## config.mk

```make
export PLATFORM = ihp-sg13g2
export DESIGN_NAME = effect_executor
export DESIGN_NICKNAME = d
export VERILOG_FILES = /design/src/rtl/halloween_pkg.sv /design/src/rtl/effect_timer.sv /design/src/rtl/effect_executor.sv
export SDC_FILE = /design/constraint.sdc
export NUM_CORES = 1
export LEC_CHECK = 0
export ABC_AREA = 1
export ABC_CLOCK_PERIOD_IN_PS = 1250
export BUFFER_PORTS_ARGS = -buffer_cell sg13g2_buf_2
export CORE_MARGIN = 25
export CORE_UTILIZATION = 54
export DETAILED_ROUTE_END_ITERATION = 16
export PLACE_DENSITY_LB_ADDON = 0.3
export SLEW_MARGIN = 30
export SYNTH_ARGS = -nofsm -noshare
export SYNTH_HDL_FRONTEND = slang
export SYNTH_SLANG_ARGS = --single-unit
export TNS_END_PERCENT = 1
```

## constraint.sdc

```tcl
create_clock -name clk -period 1.25 [get_ports clk]
set_input_delay 0.1875 -clock clk [delete_from_list [all_inputs] [get_ports clk]]
set_output_delay 0.1875 -clock clk [all_outputs]
set_load 0.02 [all_outputs]
```

## src/rtl/halloween_pkg.sv

```systemverilog
// Shared opcode map, class codes and power-state type for the decoration effect path.
package halloween_pkg;

    localparam int unsigned OP_W  = 4;
    localparam int unsigned CLS_W = 2;

    // System class
    localparam logic [OP_W-1:0] OP_ON      = 4'b0000;
    localparam logic [OP_W-1:0] OP_RESET   = 4'b0001;
    // Colour class
    localparam logic [OP_W-1:0] OP_GREEN   = 4'b0100;
    localparam logic [OP_W-1:0] OP_PURPLE  = 4'b0101;
    localparam logic [OP_W-1:0] OP_ORANGE  = 4'b0110;
    // Sound class
    localparam logic [OP_W-1:0] OP_SCREAM  = 4'b1000;
    localparam logic [OP_W-1:0] OP_CACKLE  = 4'b1001;
    localparam logic [OP_W-1:0] OP_BOO     = 4'b1010;
    // Movement class
    localparam logic [OP_W-1:0] OP_WAVE    = 4'b1100;
    localparam logic [OP_W-1:0] OP_JAW     = 4'b1101;
    localparam logic [OP_W-1:0] OP_FOG     = 4'b1110;

    localparam logic [CLS_W-1:0] CLS_SYS   = 2'b00;
    localparam logic [CLS_W-1:0] CLS_COLOR = 2'b01;
    localparam logic [CLS_W-1:0] CLS_SOUND = 2'b10;
    localparam logic [CLS_W-1:0] CLS_MOVE  = 2'b11;

    typedef enum logic {
        PWR_OFF = 1'b0,
        PWR_ON  = 1'b1
    } pwr_state_t;

    // Item 11 of every class is unused, as is system item 10.
    function automatic logic is_illegal(input logic [OP_W-1:0] op);
        return (op[1:0] == 2'b11) || (op == 4'b0010);
    endfunction

endpackage

```

## src/rtl/effect_timer.sv

```systemverilog
// Loadable down-counter used to time one effect channel; busy while nonzero.
module effect_timer #(
    parameter int unsigned W = 4
) (
    input  logic         clk,
    input  logic         rst,
    input  logic         clear,
    input  logic         load,
    input  logic [W-1:0] load_val,
    input  logic         count,
    output logic         busy,
    output logic         last
);

    logic [W-1:0] cnt;

    // Clear beats load; load beats decrement so a final-cycle reload gives no gap.
    always_ff @(posedge clk or posedge rst) begin
        if (rst) begin
            cnt <= '0;
        end else if (clear) begin
            cnt <= '0;
        end else if (load) begin
            cnt <= load_val;
        end else if (count && (cnt != '0)) begin
            cnt <= cnt - W'(1);
        end
    end

    assign busy = (cnt != '0);
    assign last = (cnt == W'(1));

endmodule

```

## src/rtl/effect_executor.sv

```systemverilog
// Decodes the sequencer opcode stream and drives power, colour, sound and movement actuators.
module effect_executor
    import halloween_pkg::*;
#(
    parameter int unsigned SOUND_CYCLES = 8,
    parameter int unsigned MOVE_CYCLES  = 4,
    parameter int unsigned FOG_CYCLES   = 12
) (
    input  logic       clk,
    input  logic       rst,
    input  logic       op_valid,
    input  logic [3:0] opcode,
    output logic       op_ready,
    output logic       powered,
    output logic       color_en,
    output logic [1:0] color_id,
    output logic       sound_active,
    output logic [1:0] sound_id,
    output logic       hands_on,
    output logic       jaw_on,
    output logic       fog_on,
    output logic [7:0] err_count
);

    localparam int unsigned SND_W  = $clog2(SOUND_CYCLES + 1);
    localparam int unsigned MV_MAX = (MOVE_CYCLES > FOG_CYCLES) ? MOVE_CYCLES : FOG_CYCLES;
    localparam int unsigned MV_W   = $clog2(MV_MAX + 1);

    pwr_state_t        pwr_state;
    logic [CLS_W-1:0]  op_cls;
    logic              op_bad;
    logic              is_on;
    logic              accept;
    logic              sys_reset;
    logic              snd_load;
    logic              mv_load;
    logic              snd_busy;
    logic              snd_last;
    logic              mv_busy;
    logic              mv_last;
    logic [1:0]        mv_sel;
    logic [MV_W-1:0]   mv_load_val;

    assign op_cls = opcode[3:2];
    assign op_bad = is_illegal(opcode);
    assign is_on  = (pwr_state == PWR_ON);

    // Only legal sound/movement ops stall, and only while their own channel is mid-effect.
    always_comb begin
        op_ready = 1'b1;
        if (is_on && !op_bad) begin
            if (op_cls == CLS_SOUND) begin
                op_ready = !snd_busy || snd_last;
            end else if (op_cls == CLS_MOVE) begin
                op_ready = !mv_busy || mv_last;
            end
        end
    end

    assign accept      = op_valid && op_ready;
    assign sys_reset   = accept && (opcode == OP_RESET);
    assign snd_load    = accept && is_on && !op_bad && (op_cls == CLS_SOUND);
    assign mv_load     = accept && is_on && !op_bad && (op_cls == CLS_MOVE);
    assign mv_load_val = (opcode == OP_FOG) ? MV_W'(FOG_CYCLES) : MV_W'(MOVE_CYCLES);

    effect_timer #(.W(SND_W)) u_snd_timer (
        .clk      (clk),
        .rst      (rst),
        .clear    (sys_reset),
        .load     (snd_load),
        .load_val (SND_W'(SOUND_CYCLES)),
        .count    (1'b1),
        .busy     (snd_busy),
        .last     (snd_last)
    );

    effect_timer #(.W(MV_W)) u_mv_timer (
        .clk      (clk),
        .rst      (rst),
        .clear    (sys_reset),
        .load     (mv_load),
        .load_val (mv_load_val),
        .count    (1'b1),
        .busy     (mv_busy),
        .last     (mv_last)
    );

    // Power FSM plus latched colour, sound id, movement select and error counter.
    always_ff @(posedge clk or posedge rst) begin
        if (rst) begin
            pwr_state <= PWR_OFF;
            color_en  <= 1'b0;
            color_id  <= 2'b00;
            sound_id  <= 2'b00;
            mv_sel    <= 2'b00;
            err_count <= 8'd0;
        end else if (accept) begin
            if (op_bad) begin
                if (err_count != 8'hFF) begin
                    err_count <= err_count + 8'd1;
                end
            end else if (opcode == OP_RESET) begin
                pwr_state <= PWR_OFF;
                color_en  <= 1'b0;
                color_id  <= 2'b00;
                sound_id  <= 2'b00;
                mv_sel    <= 2'b00;
            end else if (opcode == OP_ON) begin
                pwr_state <= PWR_ON;
            end else if (is_on) begin
                case (op_cls)
                    CLS_COLOR: begin
                        color_en <= 1'b1;
                        color_id <= opcode[1:0];
                    end
                    CLS_SOUND: sound_id <= opcode[1:0];
                    CLS_MOVE:  mv_sel   <= opcode[1:0];
                    default:   ;
                endcase
            end
        end
    end

    assign powered      = is_on;
    assign sound_active = snd_busy;
    assign hands_on     = mv_busy && (mv_sel == 2'b00);
    assign jaw_on       = mv_busy && (mv_sel == 2'b01);
    assign fog_on       = mv_busy && (mv_sel == 2'b10);

endmodule

```

## Word level (Yosys, flattened, before mapping)

Index checks and enable logic that the tools add are counted.

- Output and inout port bits: 19
- Logic and storage cells: 85
- Input port bits: 7
- Bits in registers: 24

- Add/sub/neg operators: 3
- Bitwise operators: 1
- Mux-type cells: 28
- Equality and inequality tests: 13
- Reduce and logical (&&, ||, !) cells: 32

Operator list:

| cell | number |
|---|---|
| $mux 4 | 7 |
| $mux 2 | 12 |
| $reduce_and 5->1 | 3 |
| $eq 4x1->1 const B | 3 |
| $logic_and 1x1->1 | 10 |
| $reduce_bool 2->1 | 5 |
| $mux 1 | 9 |
| $add 8x1->8 const B | 1 |
| $eq 2x2->1 const B | 4 |
| $ne 8x8->1 const B | 1 |
| $reduce_bool 4->1 | 2 |
| $sub 4x1->4 const B | 2 |
| $reduce_and 3->1 | 2 |
| $reduce_bool 3->1 | 2 |
| $eq 2x1->1 const B | 2 |
| $eq 4x2->1 const B | 1 |
| $eq 4x4->1 const B | 1 |
| $logic_not 4->1 | 1 |
| $logic_not 1->1 | 3 |
| $logic_or 1x1->1 | 3 |
| $logic_not 2->1 | 1 |
| $ne 2x2->1 const B | 1 |
| $not 1->1 | 1 |

## Depth between registers and ports, before layout

Gate-level depths: netlist of the first run.

- Depth after elaboration: 12
- Mapped depth: 9
- Mapped depth without buffers: 9

## Hierarchy

A second synthesis of the first run with hierarchy kept.

- Cells, all modules: 211
- Area total of the unflattened synthesis: 2719.8 µm²

By module, submodules not included:

| module | times used | sequential area each (µm²) | cells each | area an instance (µm²) |
|---|---|---|---|---|
| effect_executor | 1 | 783.8 | 119 | 1667.4 |
| effect_timer | 2 | 196.0 | 46 | 526.2 |

## Worst setup path before layout of the first run

OpenSTA, ideal clock, no wires.

- Kind: reg-to-reg
- From: register err_count[2]
- To: register err_count[3]
- Period minus slack after synthesis: 1.061 ns
- Data required time: 1.128 ns
- Setup time: 0.122 ns
- Setup slack: 0.189 ns
- Data arrival time: 0.938 ns
- Stages on the path, launching flop included: 9
- Path buffers: 0
- Cell sequence: dfrbpq_1 -> nand3_1 -> nor2_1 -> nand2_2 -> nor2_2 -> nand3_1 -> nand2_2 -> nor2_1 -> xnor2_1

- Longest elaborated chain between the ends: 2
- Elaborated cells between the ends (all ways): 3
- Classes of those cells: 1 x add/sub; 1 x eq/ne; 1 x reduce/logical

RTL lines:

| item | line | text |
|---|---|---|
| from (decl) | effect_executor.sv:22 | `output logic [7:0] err_count` |
| from (signal assigned) | effect_executor.sv:100 | `err_count <= err_count + 8'd1;` |
| branches (longest 2 deep; another with $add 8x1->8) | n/a |  |

Several ways; the timed one is not identified.
A chain may end at the register's enable or synchronous reset.

## Worst setup path in the final report of the first run

- From: register u_mv_timer.cnt[1]
- To: output port jaw_on

- Longest elaborated chain between the ends: 2

RTL lines:

| item | line | text |
|---|---|---|
| from (decl) | effect_timer.sv:15 | `logic [W-1:0] cnt;` |
| from (signal assigned) | effect_timer.sv:24 | `cnt <= load_val;` |
| from (signal assigned) | effect_timer.sv:26 | `cnt <= cnt - W'(1);` |
| $reduce_bool 4->1 | effect_timer.sv:30 | `assign busy = (cnt != '0);` |
| $logic_and 1x1->1 | effect_executor.sv:127 | `assign jaw_on = mv_busy && (mv_sel == 2'b01);` |
| to (decl) | effect_executor.sv:20 | `output logic jaw_on,` |

No other way between the ends.

==> results of run 1 <==
power groups by stage:
stage,registers [mW],logic (mW),clock network (mW)
6_report,1.56,0.781,0.224
5_1_grt,1.59,0.868,0.264
4_1_cts,1.55,0.789,0.235
3_5_place_dp,1.57,0.787,0
3_3_place_gp,1.56,0.762,0
2_1_floorplan,1.63,0.424,0
layout by cell type (no fill, tap or decap):
cell      instances
nor2_1           13
dfrbpq_2          2
a21oi_1           9
nor2b_1           2
nor3_1            8
nand2_1          15
inv_2             1
dfrbpq_1         22
inv_1            17
xor2_1            2
o21ai_1          10
nand2_2           8
nand2b_1          3
nor2_2            8
nand4_1           3
buf_1             3
nand3_1           7
buf_2            30
and2_1            1
xnor2_1           5
a21o_1            1
nor2b_2           1
registers in the layout (all words and copies together), names as in the netlist:
| signal | flops |
|---|---|
| color_id | 2 |
| sound_id | 2 |
| u_snd_timer.cnt | 4 |
| err_count | 8 |
| u_mv_timer.cnt | 4 |
| powered | 1 |
| color_en | 1 |
| mv_sel | 2 |
worst min-delay path, stage by stage:
cell and delay, ns:
buf_2 0.07, nand2_1 0.04, o21ai_1 0.04
cell families (layout without fill, tap and decap cells):
group	Yosys count	after routing	share of synthesized area [%]
AO/OA/AOI/OAI	20	20	8.54
AND/OR/NAND/NOR	69	69	27.9
flip-flops	24	24	54.2
XOR/XNOR	7	7	4.69
buffers and inverters	18	51	4.60
routing by layer:
layer   part of all wire, %  up-vias  GRT usage (%)  routed length [um]
Metal1                    -      531              -                   -
Metal2                   55      446           11.4                2120
Metal3                   43       25           6.73                1650
Metal4                  2.9        0              0                 112
Metal5                    0        -              0                   0
stage by stage:
stage / worst slack, ns / hold slack, ns
6_report: 0.0949 / 0.159
3_3_place_gp: 0.141 / 0.270
3_5_place_dp: 0.0497 / 0.266
2_1_floorplan: 0.189 / 0.252
4_1_cts: 0.0219 / 0.149
5_1_grt: 0.00797 / 0.139
how the worst min path moves through the flow:
stage                      start           endpoint  cells past startpoint
3_3_place_gp   u_mv_timer.cnt[0]  u_mv_timer.cnt[0]                      1
6_report               opcode[1]          mv_sel[1]                      3
5_1_grt                opcode[1]          mv_sel[1]                      3
3_5_place_dp   u_mv_timer.cnt[0]  u_mv_timer.cnt[0]                      1
4_1_cts                opcode[1]          mv_sel[1]                      3
2_1_floorplan  u_mv_timer.cnt[0]  u_mv_timer.cnt[0]                      1
cells in the mapped netlist:
cell type | instances | area, um^2
nor3_1 | 8 | 72.6
nor2_2 | 6 | 65.3
nor2b_1 | 2 | 18.1
nand2_1 | 15 | 109
nor2b_2 | 1 | 12.7
nand2_2 | 8 | 87.1
xor2_1 | 2 | 29.0
nand2b_1 | 3 | 27.2
inv_1 | 17 | 92.5
nand3_1 | 7 | 63.5
dfrbpq_1 | 24 | 1180
xnor2_1 | 5 | 72.6
and2_1 | 1 | 9.07
a21o_1 | 1 | 12.7
a21oi_1 | 9 | 81.6
o21ai_1 | 10 | 90.7
nor2_1 | 15 | 109
inv_2 | 1 | 7.26
nand4_1 | 3 | 32.7
cell type report:
| class | count | area [um^2] |
|---|---|---|
| Fill cell | 199 | 1330 |
| Sequential cell | 24 | 1180 |
| Multi-Input combinational cell | 96 | 900 |
| Timing Repair Buffer | 28 | 249 |
| Inverter | 18 | 99.8 |
| Clock buffer | 5 | 45.4 |
timing repair:
action | CTS | global route
endpoints found under the setup margin | 0 | 7
resized for setup | 0 | 4
setup buffers | 0 | 0
hold endpoints to repair | 0 | 0
==> qor.yml, run 1 <==
worst_setup_path:
  r2r_cells: 9
  critPathMaxFanout: 5
  cp_data_required_time_ns: 1.06
  crit_type: "flop to output pin"
  cp-endpoint: "jaw_on"
  crit_cells: 7
  cp-end-kind: "output pin"
  start_kind: "flop"
  critPathLaunch: "u_mv_timer.cnt[1]"
  crit_buf_inv: 3
  r2r-end: "mv_sel[0]"
  ff2ff_setup_slack_ns: 0.14
  arrival_ns: 0.97
  cp_top_family: "simple AND/OR/NAND/NOR gates"
  max_stage_delay_ns: 0.21
  crit_path_cell_trace: "nor2_1, inv_1, nor2_1, inv_1, nor2_2, nor3_1, buf_2"
  reg2reg_from: "u_snd_timer.cnt[2]"
  crit_slowest_cell: "dfrbpq_1"
die:
  nWellTaps: 0
  io_pins: 26
  dieArea_mm2: 0.0129
  row_count: 16
  core_area_mm2: 0.00380
  die_h_um: 113
  start_util_pct: 57.0
  die_x_um: 113
place:
  io_buffers: 25
  dpl.hpwl_um: 3170
  place_area_mm2: 0.00242
  dp_cells: 166
  gp_congestion: 0.502
sta:
  fmax_mhz: 866
  drv_fanout: 0
  period_share_pct: 92.4
  min_period_ns: 1.16
  setup_tns_ns: 0
  setup_viol: 0
  finalHoldViolations: 0
  relSlewSlack_pct: 89.6
  drv_slew: 0
  worstMarginPinSlew_ns: 0.260
  rsz0062_at_grt: "no"
  skew_ns: 0.00782
min_path:
  min_path_type: "primary input to flop"
synthesis:
  synth_cell_types: 19
  netlist_instances: 138
  synth-seq-cells: 24
  syn_avg_cell_area_um2: 15.7
  syn_area_mm2: 0.00217
  yosysSeqAreaShare_pct: 54.2
  ys.warnings.count: 1
  syn_nets: 145
power_and_ir_drop:
  combPwrFrac_pct: 30.5
  power.density_mw_per_mm2: 1040
  internal-power_mw: 1.82
  power_mw: 2.56
  p_clk_share_pct: 8.8
  vdd.ir_drop.worst_mv: 8.17
  leakage_nw: 94.7
  sw_frac_of_total_pct: 28.9
  p_sw_mw: 0.741
  seqPwrFrac_pct: 60.8
cts:
  cts_buffers: 5
  htree_levels: 2
  clock_sinks: 24
  holdBufCountCts: 0
  clk_latency_ns: 0.20
  clockBufferDepth: 2
  clkTransAtPathRegs_ns: 0.07
  cts_tree: "built"
  clockRootBuffer: "buf_2"
final_layout:
  drive_above_1_share_pct: 29.2
  utilization_pct: 65.0
  final_cell_area_mm2: 0.00247
  nets: 180
  synthToLayoutAreaGrowth_pct: 14.1
  num_antenna_cells: 0
  finalNonFillerCells: 171
routing:
  antenna_left: 0
  drc: 0
  drtIter0Drc: 141
  wirelength_um: 3890
  first_pass_iters: 4
  wl_per_cell_um: 22.7
  vias: 1002
  vias_per_cell: 5.86
global_route:
  grt_overflow: 0
  antenna_found_initial: 0
  grt_usage_pct: 4.40
  grt_pass1_vias: 1000
  grt_max_degree: 9
  grt_pass1_wl_um: 6060
outcome:
  outcome: "finished clean"
flow_run:
  drv_cap: 0
(Power assumes the default switching activity.)
==> run 2: changes to the inputs <==
--- a/config.mk
+++ b/config.mk
@@ -10,8 +10,10 @@
 export BUFFER_PORTS_ARGS = -buffer_cell sg13g2_buf_2
 export CORE_MARGIN = 25
 export CORE_UTILIZATION = 54
+export CTS_BUF_LIST = sg13g2_buf_16
 export DETAILED_ROUTE_END_ITERATION = 16
 export PLACE_DENSITY_LB_ADDON = 0.3
+export SKIP_LAST_GASP = 1
 export SLEW_MARGIN = 30
 export SYNTH_ARGS = -nofsm -noshare
 export SYNTH_HDL_FRONTEND = slang
==> qor.yml, run 2 (same netlist as run 1, synthesis figures left out) <==
outcome:
  outcome: "finished clean"
routing:
  wl_per_cell_um: 23.0  # +1.3%
  metal4_length_um: 98  # -13%
  drtIter0Drc: 96  # -32%
  vias_per_cell: 5.89  # +0.60%
  wirelength_um: 3940  # +1.3%
  drc: 0  # unchanged
  vias: 1008  # +0.60%
  antenna_left: 0  # unchanged
  drt-metal2-wl_um: 2170  # +2.0%
  first_pass_iters: 4  # unchanged
  wl_metal3_um: 1680  # +1.4%
die:
  dieArea_mm2: 0.0129  # unchanged
  die_x_um: 113  # unchanged
  nWellTaps: 0  # unchanged
  start_util_pct: 57.0  # unchanged
  row_count: 16  # unchanged
  io_pins: 26  # unchanged
  core_area_mm2: 0.00380  # unchanged
  die_h_um: 113  # unchanged
worst_setup_path:
  start_kind: "flop"
  reg2reg_from: "u_snd_timer.cnt[3]"
  ff2ff_setup_slack_ns: 0.12  # -0.02 ns
  cp-endpoint: "mv_sel[0]"
  r2r-end: "mv_sel[0]"
  critPathMaxFanout: 7  # +2
  cp_data_required_time_ns: 1.25  # +0.19 ns
  cp-end-kind: "flop"
  arrival_ns: 1.14  # +0.17 ns
  critPathLaunch: "u_snd_timer.cnt[3]"
  r2r_cells: 9  # unchanged
  crit_type: "flop to flop"
cts:
  cts_tree: "built"
  cts_buffers: 5  # unchanged
  holdBufCountCts: 0  # unchanged
  clk_latency_ns: 0.13  # -0.07 ns
  clock_sinks: 24  # unchanged
  clockRootBuffer: "buf_16"
  post-cts-setup-buffers: 0  # unchanged
  clkTransAtPathRegs_ns: 0.02  # -0.05 ns
  clockBufferDepth: 2  # unchanged
  htree_levels: 2  # unchanged
  cts_resized: 0  # unchanged
global_route:
  grtUsagemetal3_pct: 6.90  # +0.17 points
  grt_usage_pct: 4.51  # +0.11 points
  grt_overflow: 0  # unchanged
  antenna_found_initial: 0  # unchanged
  grt_max_degree: 9  # unchanged
  grt_pass1_wl_um: 6140  # +1.4%
  groute.layer.metal2.usage_pct: 11.7  # +0.30 points
  grt_use_metal4_pct: 0  # unchanged
  top_usage_layer: "Metal2"
  grt_pass1_vias: 1003  # +0.30%
sta:
  drv_fanout: 0  # unchanged
  rsz0062_at_grt: "no"
  skew_ns: 0.00182  # -0.00600 ns
  worstMarginPinSlew_ns: 0.280  # +0.0202 ns
  setup_tns_ns: 0  # unchanged
  min_period_ns: 1.13  # -0.0206 ns
  relSlewSlack_pct: 88.8  # -0.81 points
  setup_viol: 0  # unchanged
  drv_slew: 0  # unchanged
  fmax_mhz: 881  # +1.8%
  period_share_pct: 90.8  # -1.6 points
  finalHoldViolations: 0  # unchanged
  holdWs_ns: 0.235  # +0.0757 ns
min_path:
  min_path_type: "primary input to flop"
  hold_path_depth: 3  # unchanged
power_and_ir_drop:
  power_mw: 3.14  # +22%
  power.density_mw_per_mm2: 1190  # +14%
  vdd.ir_drop.worst_mv: 8.01  # -2.0%
  leakage_nw: 90.7  # -4.3%
final_layout:
  synthToLayoutAreaGrowth_pct: 22.1
  drive_above_1_share_pct: 27.5  # -1.8 points
  largest_register_ffs: 8  # unchanged
  final_cell_mix: "25 x buf_2, 24 x dfrbpq_1, 17 x inv_1"
  reg_top3: "err_count: 8 flops, u_mv_timer.cnt: 4 flops, u_snd_timer.cnt: 4 flops"
  num_antenna_cells: 0  # unchanged
  regMostFlops: "err_count"
  finalNonFillerCells: 171  # unchanged
  final_common_cell: "buf_2"
  nets: 180  # unchanged
  utilization_pct: 69.6  # +4.6 points
place:
  gp_congestion: 0.502  # unchanged
  dpl.hpwl_um: 3170  # unchanged
  dp_cells: 166  # unchanged
  io_buffers: 25  # unchanged
flow_run:
  drv_cap: 0  # unchanged
[run 2: worst min-delay path by stage]
| stage | startpoint | to | slack, ns |
|---|---|---|---|
| finish | opcode[1] | mv_sel[1] | 0.24 |
| global route | opcode[1] | mv_sel[1] | 0.24 |
| CTS | opcode[1] | mv_sel[1] | 0.23 |
| detailed placement | u_mv_timer.cnt[0] | u_mv_timer.cnt[0] | 0.27 |
| global placement | u_mv_timer.cnt[0] | u_mv_timer.cnt[0] | 0.27 |
| floorplan | u_mv_timer.cnt[0] | u_mv_timer.cnt[0] | 0.25 |
[run 2: stage by stage]
stage | worst slack, ns | area, um^2
global placement | 0.141 | 2420
detailed placement | 0.0497 | 2420
floorplan | 0.189 | 2170
global route | 0.00303 | 2650
finish | 0.116 | 2650
CTS | 0.109 | 2640
[run 2: layout make-up]
cell class,instances,area [um^2]
Clock buffer,5,227
Inverter,18,99.8
Multi-Input combinational cell,96,896
Fill cell,179,1160
Timing Repair Buffer,28,249
Sequential cell,24,1180
[run 2: power breakdown]
| part | switching, mW | internal [mW] | total (mW) |
|---|---|---|---|
| clock network | 0.212 | 0.581 | 0.794 |
| logic | 0.453 | 0.327 | 0.780 |
| registers | 0.143 | 1.42 | 1.56 |
[run 2: layer usage]
metal   share of wire (%)  vias to the layer above
Metal5                  0                        -
Metal4                2.5                        0
Metal3                 43                       29
Metal2                 55                      446
Metal1                  -                      533
[run 2: worst max-delay path, stage by stage, from the launching register on]
cell      delay [ns]
dfrbpq_1        0.20
nor2_2          0.08
nand2_2         0.06
nand2_1         0.06
nand2_2         0.07
nand2_2         0.05
nand3_1         0.22
nand2_2         0.15
nand2_1         0.07
o21ai_1         0.04
==> run 3: changes to the inputs <==
--- a/config.mk
+++ b/config.mk
@@ -7,7 +7,7 @@
 export LEC_CHECK = 0
 export ABC_AREA = 1
 export ABC_CLOCK_PERIOD_IN_PS = 1250
-export BUFFER_PORTS_ARGS = -buffer_cell sg13g2_buf_2
+export BUFFER_PORTS_ARGS = -buffer_cell sg13g2_buf_4
 export CORE_MARGIN = 25
 export CORE_UTILIZATION = 54
 export CTS_BUF_LIST = sg13g2_buf_16
==> qor.yml, run 3 (same netlist as run 1, synthesis figures left out) <==
routing:
  vias_per_cell: 5.82  # -1.3%
  vias: 995  # -1.3%
  antenna_left: 0  # unchanged
  drtIter0Drc: 85  # -11%
  wl_per_cell_um: 23.4  # +1.5%
  wirelength_um: 4000  # +1.5%
  first_pass_iters: 4  # unchanged
  drc: 0  # unchanged
final_layout:
  ff_latch_area_mm2: 0.00118  # unchanged
  multiInputGateArea_um2: 896  # unchanged
  num_antenna_cells: 0  # unchanged
  regMostFlops: "err_count"
  final_common_cell: "buf_4"
  nets: 180  # unchanged
  utilization_pct: 73.2  # +3.6 points
  largest_register_ffs: 8  # unchanged
  reg_top3: "err_count: 8 flops, u_mv_timer.cnt: 4 flops, u_snd_timer.cnt: 4 flops"
  final_cell_mix: "25 x buf_4, 24 x dfrbpq_1, 17 x inv_1"
  synthToLayoutAreaGrowth_pct: 28.5
  fill_cells: 160  # -11%
  drive_above_1_share_pct: 28.1  # +0.58 points
worst_setup_path:
  crit_type: "flop to output pin"
  cp_data_required_time_ns: 1.06  # -0.19 ns
  arrival_ns: 0.97  # -0.17 ns
  critPathMaxFanout: 5  # -2
  crit_path_cell_trace: "nor2_1, inv_1, nor2_1, inv_1, nor2_1, nor3_1, buf_4"
  start_kind: "flop"
  cp-end-kind: "output pin"
  crit_slowest_cell: "dfrbpq_1"
  critPathMostFrequentCell: "nor2_1"
  crit_buf_inv: 3  # +3
  cp_top_family: "simple AND/OR/NAND/NOR gates"
  max_stage_delay_ns: 0.19  # -0.03 ns
die:
  dieArea_mm2: 0.0129  # unchanged
  die_h_um: 113  # unchanged
  die_x_um: 113  # unchanged
  row_count: 16  # unchanged
  nWellTaps: 0  # unchanged
  io_pins: 26  # unchanged
  core_area_mm2: 0.00380  # unchanged
  start_util_pct: 57.0  # unchanged
power_and_ir_drop:
  vdd.ir_drop.worst_mv: 7.02  # -12%
  power.density_mw_per_mm2: 1170  # -0.95%
  leakage_nw: 87.6  # -3.4%
global_route:
  grt_overflow: 0  # unchanged
  grt_max_degree: 9  # unchanged
  antenna_found_initial: 0  # unchanged
  grt_pass1_wl_um: 6440  # +4.8%
  grt_usage_pct: 4.59  # +0.074 points
  grt_pass1_vias: 1028  # +2.5%
sta:
  fmax_mhz: 865  # -1.9%
  holdWs_ns: 0.230  # -0.00556 ns
  min_period_ns: 1.16  # +0.0215 ns
  drv_fanout: 0  # unchanged
  period_share_pct: 92.5  # +1.7 points
  relSlewSlack_pct: 89.1  # +0.28 points
  setup_viol: 0  # unchanged
  drv_slew: 0  # unchanged
  rsz0062_at_grt: "yes"
  worstMarginPinSlew_ns: 0.273  # -0.00701 ns
  finalHoldViolations: 0  # unchanged
  skew_ns: 0.00100  # -0.000818 ns
flow_run:
  drv_cap: 0  # unchanged
cts:
  clk_latency_ns: 0.13  # about the same
  clock_sinks: 24  # unchanged
  htree_levels: 2  # unchanged
  cts_tree: "built"
  clkTransAtPathRegs_ns: 0.02  # about the same
  clockRootBuffer: "buf_16"
  cts_buffers: 5  # unchanged
  clockBufferDepth: 2  # unchanged
place:
  dpl.hpwl_um: 3220  # +1.7%
  gp_congestion: 0.499  # -0.52%
  io_buffers: 25  # unchanged
outcome:
  outcome: "finished clean"
min_path:
  min_path_type: "primary input to flop"
-- run 3: cell types whose count changed in the layout (fill, tap and decap cells not counted) --
cell	previous run	this run
buf_4	0	25
buf_2	25	1
buf_1	3	2
-- run 3: area by class of cell --
cell class,count,share of cell area (%)
flip-flops and latches,24,42.2
repair buffers,28,13.9
clock buffers,5,8.14
multi-input cells,96,32.2
inverters,18,3.58
-- run 3: path summary, 6_finish.rpt --
check	startpoint	to	slack, ns	cells past startpoint
setup / recovery	u_mv_timer.cnt[0]	fog_on	0.09	7
hold / removal	opcode[1]	mv_sel[1]	0.23	3
setup reg to reg	err_count[0]	err_count[5]	0.12	8
hold reg to reg	color_id[0]	color_id[0]	0.30	2
max in group asynchronous	rst	u_mv_timer.cnt[1]	0.58	3
min in group asynchronous	rst	u_snd_timer.cnt[3]	0.43	2
-- run 3: what timing repair did --
action	4_1_cts	5_1_grt
endpoints found under the setup margin	0	5
gates resized for setup	0	1
hold buffers	0	0
setup buffers	0	0
endpoints found under the hold margin	0	0
-- run 3: worst min-delay path, cell delays in order --
cell and delay [ns]:
buf_4 0.06, nand2_1 0.04, o21ai_1 0.04
-- run 3: metal layers --
| metal | wire length, um | global-route usage [%] | part of all wire, % | vias to the layer above |
|---|---|---|---|---|
| Metal2 | 2180 | 11.7 | 55 | 431 |
| Metal1 | - | - | - | 533 |
| Metal4 | 107 | 0 | 2.7 | 0 |
| Metal3 | 1710 | 7.19 | 43 | 31 |
| Metal5 | 0 | 0 | 0 | - |
-- run 3: report_power, final --
group	internal, mW	total [mW]	switching (mW)
logic	0.427	0.889	0.463
registers	1.42	1.58	0.161
clock network	0.582	0.799	0.217
total	2.43	3.27	0.841
-- run 3: per-stage QoR --
stage | std cells | setup TNS, ns | area (um^2) | worst slack (ns) | power [mW]
after floorplan | 138 | 0 | 2170 | 0.189 | 2.06
after global placement | 166 | 0 | 2550 | 0.143 | 2.44
after detailed placement | 166 | 0 | 2550 | 0.0836 | 2.48
after CTS | 171 | 0 | 2780 | 0.0800 | 3.29
after global routing | 171 | -0.00355 | 2790 | -0.00355 | 3.42
final | 171 | 0 | 2790 | 0.0941 | 3.27
